[src/rtl/mac_pkg.sv]
// Shared sizing helpers and result-range constants for the multi-lane MAC.
package mac_pkg;

  function automatic int unsigned clog2(input int unsigned v);
    int unsigned r;
    int unsigned x;
    r = 0;
    x = (v > 0) ? v - 1 : 0;
    while (x > 0) begin
      r++;
      x = x >> 1;
    end
    return r;
  endfunction

  // Two guard bits above the larger of the dot-product and psum widths keep the
  // accumulate free of internal overflow in both signed and unsigned modes.
  function automatic int unsigned mac_width(input int unsigned in_bw,
                                            input int unsigned out_bw,
                                            input int unsigned lanes);
    int unsigned prod_w;
    prod_w = 2 * in_bw + clog2(lanes);
    return ((prod_w > out_bw) ? prod_w : out_bw) + 2;
  endfunction

  function automatic logic [63:0] sat_smax(input int unsigned out_bw);
    return (64'd1 << (out_bw - 1)) - 64'd1;
  endfunction

  function automatic logic [63:0] sat_smin(input int unsigned out_bw);
    return 64'd1 << (out_bw - 1);
  endfunction

  function automatic logic [63:0] sat_umax(input int unsigned out_bw);
    return (out_bw >= 64) ? '1 : (64'd1 << out_bw) - 64'd1;
  endfunction

endpackage

[src/rtl/mac_sat.sv]
// Combinational narrowing of the wide accumulator to the psum width, with
// clamp-or-wrap on overflow and an overflow flag.
module mac_sat
  import mac_pkg::*;
#(
  parameter int unsigned W            = 20,
  parameter int unsigned OUT_BITWIDTH = 16
) (
  input  logic [W-1:0]            val,
  input  logic                    signed_mode,
  input  logic                    sat_en,
  output logic [OUT_BITWIDTH-1:0] res,
  output logic                    ovf
);

  localparam logic [63:0] SMAX_L = sat_smax(OUT_BITWIDTH);
  localparam logic [63:0] SMIN_L = sat_smin(OUT_BITWIDTH);
  localparam logic [63:0] UMAX_L = sat_umax(OUT_BITWIDTH);
  localparam logic [OUT_BITWIDTH-1:0] SMAX = SMAX_L[OUT_BITWIDTH-1:0];
  localparam logic [OUT_BITWIDTH-1:0] SMIN = SMIN_L[OUT_BITWIDTH-1:0];
  localparam logic [OUT_BITWIDTH-1:0] UMAX = UMAX_L[OUT_BITWIDTH-1:0];

  logic [OUT_BITWIDTH-1:0] clamp;

  always_comb begin
    clamp = '0;
    ovf   = 1'b0;
    if (signed_mode) begin
      // In range only when every bit from the result sign upward agrees.
      ovf   = !((&val[W-1:OUT_BITWIDTH-1]) || !(|val[W-1:OUT_BITWIDTH-1]));
      clamp = val[W-1] ? SMIN : SMAX;
    end else begin
      ovf   = |val[W-1:OUT_BITWIDTH];
      clamp = val[W-1] ? '0 : UMAX;
    end
    res = (ovf && sat_en) ? clamp : val[OUT_BITWIDTH-1:0];
  end

endmodule

[src/rtl/mac_pipe_lanes.sv]
// Two-stage, LANES-wide multiply-accumulate with psum address tracking and
// distance-1/distance-2 result forwarding for back-to-back same-address ops.
module mac_pipe_lanes
  import mac_pkg::*;
#(
  parameter int unsigned IN_BITWIDTH        = 8,
  parameter int unsigned OUT_BITWIDTH       = 16,
  parameter int unsigned PSUM_ADDR_BITWIDTH = 2,
  parameter int unsigned LANES              = 4
) (
  input  logic                                clk,
  input  logic                                rst_n,
  input  logic                                en,
  input  logic                                signed_mode,
  input  logic                                sat_en,
  input  logic                                fwd_en,
  input  logic [LANES*IN_BITWIDTH-1:0]        a_in,
  input  logic [LANES*IN_BITWIDTH-1:0]        w_in,
  input  logic [OUT_BITWIDTH-1:0]             sum_in,
  input  logic [PSUM_ADDR_BITWIDTH-1:0]       psum_write_addr,
  output logic [OUT_BITWIDTH-1:0]             out,
  output logic [PSUM_ADDR_BITWIDTH-1:0]       write_addr,
  output logic                                out_en,
  output logic                                ovf
);

  localparam int unsigned PW = 2 * IN_BITWIDTH;
  localparam int unsigned W  = mac_width(IN_BITWIDTH, OUT_BITWIDTH, LANES);

  logic [LANES*PW-1:0]           prod_flat;
  logic [LANES*PW-1:0]           s1_prod;
  logic [OUT_BITWIDTH-1:0]       s1_sum;
  logic [PSUM_ADDR_BITWIDTH-1:0] s1_addr;
  logic                          s1_signed, s1_sat, s1_fwd, s1_valid;

  logic [OUT_BITWIDTH-1:0]       ret_val;
  logic [PSUM_ADDR_BITWIDTH-1:0] ret_addr;
  logic                          ret_valid;

  logic [OUT_BITWIDTH-1:0]       addend;
  logic [W-1:0]                  acc;
  logic [PW-1:0]                 lane_p;
  logic [OUT_BITWIDTH-1:0]       sat_val;
  logic                          sat_ovf;

  // Operands are extended per mode to 2*IN bits; the low 2*IN bits of the
  // product are then exact for both signed and unsigned interpretations.
  for (genvar g = 0; g < LANES; g++) begin : g_lane
    logic [PW-1:0] a_ext, w_ext;
    assign a_ext = signed_mode
        ? {{IN_BITWIDTH{a_in[g*IN_BITWIDTH+IN_BITWIDTH-1]}}, a_in[g*IN_BITWIDTH +: IN_BITWIDTH]}
        : {{IN_BITWIDTH{1'b0}}, a_in[g*IN_BITWIDTH +: IN_BITWIDTH]};
    assign w_ext = signed_mode
        ? {{IN_BITWIDTH{w_in[g*IN_BITWIDTH+IN_BITWIDTH-1]}}, w_in[g*IN_BITWIDTH +: IN_BITWIDTH]}
        : {{IN_BITWIDTH{1'b0}}, w_in[g*IN_BITWIDTH +: IN_BITWIDTH]};
    assign prod_flat[g*PW +: PW] = a_ext * w_ext;
  end

  always_comb begin
    addend = s1_sum;
    if (s1_fwd && s1_valid && out_en && (write_addr == s1_addr))
      addend = out;
    else if (s1_fwd && s1_valid && ret_valid && (ret_addr == s1_addr))
      addend = ret_val;

    acc = s1_signed ? {{(W-OUT_BITWIDTH){addend[OUT_BITWIDTH-1]}}, addend}
                    : {{(W-OUT_BITWIDTH){1'b0}}, addend};
    lane_p = '0;
    for (int unsigned i = 0; i < LANES; i++) begin
      lane_p = s1_prod[i*PW +: PW];
      acc = acc + (s1_signed ? {{(W-PW){lane_p[PW-1]}}, lane_p}
                             : {{(W-PW){1'b0}}, lane_p});
    end
  end

  mac_sat #(
    .W            (W),
    .OUT_BITWIDTH (OUT_BITWIDTH)
  ) u_sat (
    .val         (acc),
    .signed_mode (s1_signed),
    .sat_en      (s1_sat),
    .res         (sat_val),
    .ovf         (sat_ovf)
  );

  always_ff @(posedge clk or negedge rst_n) begin
    if (!rst_n) begin
      s1_prod    <= '0;
      s1_sum     <= '0;
      s1_addr    <= '0;
      s1_signed  <= 1'b0;
      s1_sat     <= 1'b0;
      s1_fwd     <= 1'b0;
      s1_valid   <= 1'b0;
      ret_val    <= '0;
      ret_addr   <= '0;
      ret_valid  <= 1'b0;
      out        <= '0;
      write_addr <= '0;
      out_en     <= 1'b0;
      ovf        <= 1'b0;
    end else begin
      s1_valid <= en;
      if (en) begin
        s1_prod   <= prod_flat;
        s1_sum    <= sum_in;
        s1_addr   <= psum_write_addr;
        s1_signed <= signed_mode;
        s1_sat    <= sat_en;
        s1_fwd    <= fwd_en;
      end
      ret_val   <= out;
      ret_addr  <= write_addr;
      ret_valid <= out_en;
      out_en    <= s1_valid;
      if (s1_valid) begin
        out        <= sat_val;
        ovf        <= sat_ovf;
        write_addr <= s1_addr;
      end else begin
        out <= '0;
        ovf <= 1'b0;
      end
    end
  end

endmodule

[config.mk]
export PLATFORM = asap7
export DESIGN_NAME = mac_pipe_lanes
export DESIGN_NICKNAME = d
export VERILOG_FILES = /design/src/rtl/mac_pkg.sv /design/src/rtl/mac_sat.sv /design/src/rtl/mac_pipe_lanes.sv
export SDC_FILE = /design/constraint.sdc
export NUM_CORES = 1
export LEC_CHECK = 0
export BUFFER_PORTS_ARGS = -buffer_cell BUFx2_ASAP7_75t_R
export CORE_MARGIN = 1.2
export CORE_UTILIZATION = 58
export CORNER = BC
export DETAILED_ROUTE_END_ITERATION = 10
export PLACE_DENSITY_LB_ADDON = 0.3
export SYNTH_ARGS = -nofsm -noshare
export SYNTH_HDL_FRONTEND = slang
export SYNTH_SLANG_ARGS = --single-unit
[constraint.sdc]
# times in ps, capacitances in fF
create_clock -name clk -period 596 [get_ports clk]
set_input_delay 0 -clock clk [delete_from_list [all_inputs] [get_ports clk]]
set_output_delay 0 -clock clk [all_outputs]
set_load 10 [all_outputs]
==> impl_metrics.xml <==
<?xml version="1.0" encoding="UTF-8"?>
<metrics>
  <group name="clock_network">
    <metric name="clock-sinks" unit="">125</metric>
    <metric name="cts_root_buf" unit="">BUFx8_ASAP7_75t_R</metric>
    <metric name="clock_latency_on_the_worst_skew_pair" unit="ps">60</metric>
    <metric name="clk_pin_slew_worst_paths" unit="ps">10</metric>
    <metric name="clock_tree.htree_level_count" unit="">4</metric>
    <metric name="cts_buffers" unit="">17</metric>
    <metric name="cts_tree" unit="">built</metric>
    <metric name="cts-root-to-sink-buffers" unit="">2</metric>
  </group>
  <group name="die">
    <metric name="io-pin-count" unit="">108</metric>
    <metric name="initial_utilization" unit="%">58.7</metric>
    <metric name="die_area" unit="um2">639</metric>
    <metric name="floorplan.die.height" unit="um">25.3</metric>
    <metric name="placement_rows" unit="">84</metric>
    <metric name="core" unit="um2">517</metric>
    <metric name="floorplan.die.width" unit="um">25.3</metric>
  </group>
  <group name="critical_path">
    <metric name="cp_cell_sequence" unit="">XOR2x2 -&gt; OR3x1 -&gt; BUFx3 -&gt; NAND2x1 -&gt; OA211x2 -&gt; AO21x1 -&gt; FAx1 -&gt; OR2x2 -&gt; MAJx2 -&gt; AO21x1 -&gt; OA211x2 -&gt; MAJx2 -&gt; OAI21x1 -&gt; MAJx2 -&gt; XOR2x2 -&gt; OA33x2 -&gt; AND4x2 -&gt; AO31x2</metric>
    <metric name="cp_data_required_time" unit="ps">640</metric>
    <metric name="critPathLaunchType" unit="">flip-flop</metric>
    <metric name="worstSetupPathType" unit="">flip-flop to flip-flop</metric>
    <metric name="timing.critical_path.fanout_max" unit="">13</metric>
    <metric name="critPathMostFrequentCell" unit="">MAJx2_ASAP7_75t_R</metric>
    <metric name="cpMaxStageDelayCell" unit="">FAx1_ASAP7_75t_R</metric>
    <metric name="timing.critical_path.slowest_cell_delay" unit="ps">73</metric>
    <metric name="arrival_time_of_data_at_the_critical_path_endpoint" unit="ps">624</metric>
    <metric name="end_kind" unit="">flip-flop</metric>
  </group>
  <group name="layout">
    <metric name="area.growth.synth_to_final" unit="%">9.51</metric>
    <metric name="fin_area" unit="um2">332</metric>
    <metric name="drive_above_1_share" unit="%">44.3</metric>
    <metric name="layout.core_utilization" unit="%">64.3</metric>
    <metric name="final-seq-area" unit="um2">47.4</metric>
    <metric name="fill_count" unit="">2625</metric>
    <metric name="finish.cell_count_without_fillers" unit="">2957</metric>
    <metric name="antennaDiodeCount" unit="">0</metric>
    <metric name="multi_input_comb_area" unit="um2">225</metric>
    <metric name="finish.net_count" unit="">3164</metric>
  </group>
  <group name="yosys">
    <metric name="ys_warn_count" unit="">1</metric>
    <metric name="synth_top_cell_by_area" unit="">FAx1_ASAP7_75t_R</metric>
    <metric name="dominant_synthesized_flop_cell" unit="">DFFASRHQNx1_ASAP7_75t_R</metric>
    <metric name="yosysMostFrequentCell" unit="">INVx1_ASAP7_75t_R</metric>
    <metric name="synth-async-reset-ratio" unit="%">100</metric>
    <metric name="synth_top_area_share" unit="%">20.2</metric>
    <metric name="top_cells_by_count_synth" unit="">INVx1_ASAP7_75t_R, AND2x2_ASAP7_75t_R, FAx1_ASAP7_75t_R</metric>
    <metric name="sequential_element_share_of_the_synthesized_area" unit="%">15.6</metric>
    <metric name="synthCells" unit="">2490</metric>
    <metric name="mappedNetlistArea" unit="um2">303</metric>
    <metric name="synthDistinctLibCells" unit="">45</metric>
    <metric name="synth_seq_cells" unit="">125</metric>
    <metric name="syn_area_cell" unit="um2">0.122</metric>
    <metric name="netlist_top_cells_area" unit="">FAx1_ASAP7_75t_R, DFFASRHQNx1_ASAP7_75t_R, XNOR2x2_ASAP7_75t_R</metric>
  </group>
  <group name="power_and_ir_drop">
    <metric name="power_per_cell_area" unit="nW/um2">23200</metric>
    <metric name="leakagePower" unit="nW">234</metric>
    <metric name="vdd_ir_drop_max" unit="mV">20.3</metric>
  </group>
  <group name="placed_design">
    <metric name="gp_routability_congestion" unit="">0.569</metric>
    <metric name="dp.final_hpwl" unit="um">4500</metric>
    <metric name="post-place-ws" unit="ps">0.369</metric>
    <metric name="placement.cell_area" unit="um2">315</metric>
    <metric name="post-place-cells" unit="">2797</metric>
    <metric name="io_port_bufs" unit="">107</metric>
  </group>
  <group name="timing">
    <metric name="hold_viol" unit="">0</metric>
    <metric name="setup-violations-final" unit="">0</metric>
    <metric name="max-slew-margin-rel" unit="%">-6.49</metric>
    <metric name="setup-tns-final" unit="ps">0</metric>
    <metric name="worst-slew-pin-transition" unit="ps">341</metric>
    <metric name="unrepaired_setup_endpoints_after_global_routing" unit="">no</metric>
    <metric name="fin_skew" unit="ps">5.78</metric>
    <metric name="maximum_operating_frequency" unit="GHz">1.72</metric>
    <metric name="postLayoutSetupSlackWorst" unit="ps">15.8</metric>
    <metric name="fin_crit" unit="ps">580</metric>
    <metric name="timing.final.max_slew_violations" unit="">47</metric>
    <metric name="final_min_period_over_clock_period" unit="%">97.4</metric>
  </group>
  <group name="grt">
    <metric name="grt_pass1_vias" unit="">19500</metric>
    <metric name="grt_pass1_wl" unit="um">9260</metric>
    <metric name="globalRouteOverflowTotal" unit="">0</metric>
    <metric name="groute.usage.overall" unit="%">10.7</metric>
    <metric name="grt_start_max_net_pins" unit="">110</metric>
  </group>
  <group name="routing">
    <metric name="first_pass_iteration_count_of_the_detailed_router" unit="">4</metric>
    <metric name="wirelength" unit="um">5510</metric>
    <metric name="via_per_inst" unit="">6.74</metric>
    <metric name="post-route-drc-count" unit="">0</metric>
    <metric name="via_count_of_the_routed_design" unit="">19900</metric>
    <metric name="drt_iter0_markers" unit="">469</metric>
    <metric name="avgRoutedWirePerCell" unit="um">1.86</metric>
    <metric name="remaining_antenna_violation_count_after_routing" unit="">0</metric>
  </group>
  <group name="run_status">
    <metric name="run_status" unit="">finished, violations left</metric>
    <metric name="failing_checks" unit="">max-slew violations</metric>
  </group>
  <group name="flow_run">
    <metric name="drv_cap" unit="">0</metric>
  </group>
  <group name="hold_path">
    <metric name="hold_path.class" unit="">input pin to flip-flop</metric>
  </group>
</metrics>
cell families after synthesis:
logic type,share of synthesized area (%)
AOI/OAI and AO/OA,9.06
xor gates and xnor gates,19.8
adders and majority gates,24.8
buffers and inverters,10.2
DFF,15.6
other,0.0144
and+or+nand+nor,20.5
worst max-delay path, delay by kind of cell (launching register included):
kind | cells | cell delay [ps]
xor+xnor | 2 | 64
fa+ha+maj | 4 | 149
buf+inv | 1 | 31
simple gates | 4 | 109
compound gates | 7 | 147
flops | 1 | 59
placed cells by master, fill, tap and decap left out, types with 4 or more instances in the layout:
master                   count
INVx1_ASAP7_75t_R          493
AND2x2_ASAP7_75t_R         312
FAx1_ASAP7_75t_R           300
XNOR2x2_ASAP7_75t_R        249
BUFx2_ASAP7_75t_R          231
NAND2x1_ASAP7_75t_R        129
DFFASRHQNx1_ASAP7_75t_R    125
TIEHIx1_ASAP7_75t_R        125
XOR2x2_ASAP7_75t_R         121
MAJx2_ASAP7_75t_R          106
AND3x1_ASAP7_75t_R         100
AO21x1_ASAP7_75t_R          84
OA21x2_ASAP7_75t_R          84
NOR2x1_ASAP7_75t_R          82
BUFx3_ASAP7_75t_R           38
OR3x1_ASAP7_75t_R           28
OAI21x1_ASAP7_75t_R         25
OA211x2_ASAP7_75t_R         23
OR2x2_ASAP7_75t_R           22
AOI21x1_ASAP7_75t_R         21
BUFx16f_ASAP7_75t_R         16
AND4x1_ASAP7_75t_R          12
AO32x1_ASAP7_75t_R           5
NOR3x1_ASAP7_75t_R           4
INVx5_ASAP7_75t_R            4
what timing repair did:
item / 4_1_cts / 5_1_grt
setup buffers: 0 / 3
hold endpoints to repair: 106 / 2
endpoints found under the setup margin: 0 / 7
gates resized for setup: 0 / 0
hold buffers: 124 / 1
final timing paths:
| kind | start | end | slack, ps | cells past startpoint |
|---|---|---|---|---|
| min in group asynchronous | rst_n | s1_prod[61] | 6 | 5 |
| max in group asynchronous | rst_n | s1_prod[51] | 490 | 5 |
| max | s1_addr[0] | out[14] | 16 | 18 |
| min | a_in[0] | s1_prod[0] | 2 | 5 |
| min reg2reg | out[3] | ret_val[3] | 33 | 1 |
| max reg2reg | s1_addr[0] | out[14] | 16 | 18 |
through the flow:
stage          total power, mW  hold slack, ps
2_1_floorplan             6.72           -16.9
3_3_place_gp              7.11            14.2
3_5_place_dp              7.19            14.2
4_1_cts                   7.70           0.207
5_1_grt                   7.99            1.74
6_report                  7.71            2.11
power breakdown:
| part | switching [mW] | leakage, nW | internal [mW] | total [mW] |
|---|---|---|---|---|
| Clock | 0.165 | 7.06 | 0.315 | 0.480 |
| Combinational | 3.06 | 212 | 3.60 | 6.66 |
| Sequential | 0.0681 | 14.6 | 0.502 | 0.570 |
| Total | 3.29 | 234 | 4.42 | 7.71 |
cell type report:
type                            instances  area share (%)
Clock inverter                         10           0.338
Inverter                              494            6.51
Tie cell                              125            1.65
Timing Repair Buffer                  271            6.16
Clock buffer                           22            1.91
Sequential cell                       125            14.3
Multi-Input combinational cell       1742            67.7
Tap cell                              168            1.47
registers in the layout (all words and copies together) (netlist names), 2 cells and up:
register / count
s1_prod: 64
out: 16
ret_val: 16
s1_sum: 16
ret_addr: 2
s1_addr: 2
write_addr: 2
per-layer routing:
layer | track usage [%] | routed length, um
M7 | 0 | 0
M6 | 0 | 0
M5 | 1.36 | 88
M4 | 1.58 | 476
M3 | 24.0 | 3050
M2 | 24.8 | 1900
(Power assumes the default switching activity.)
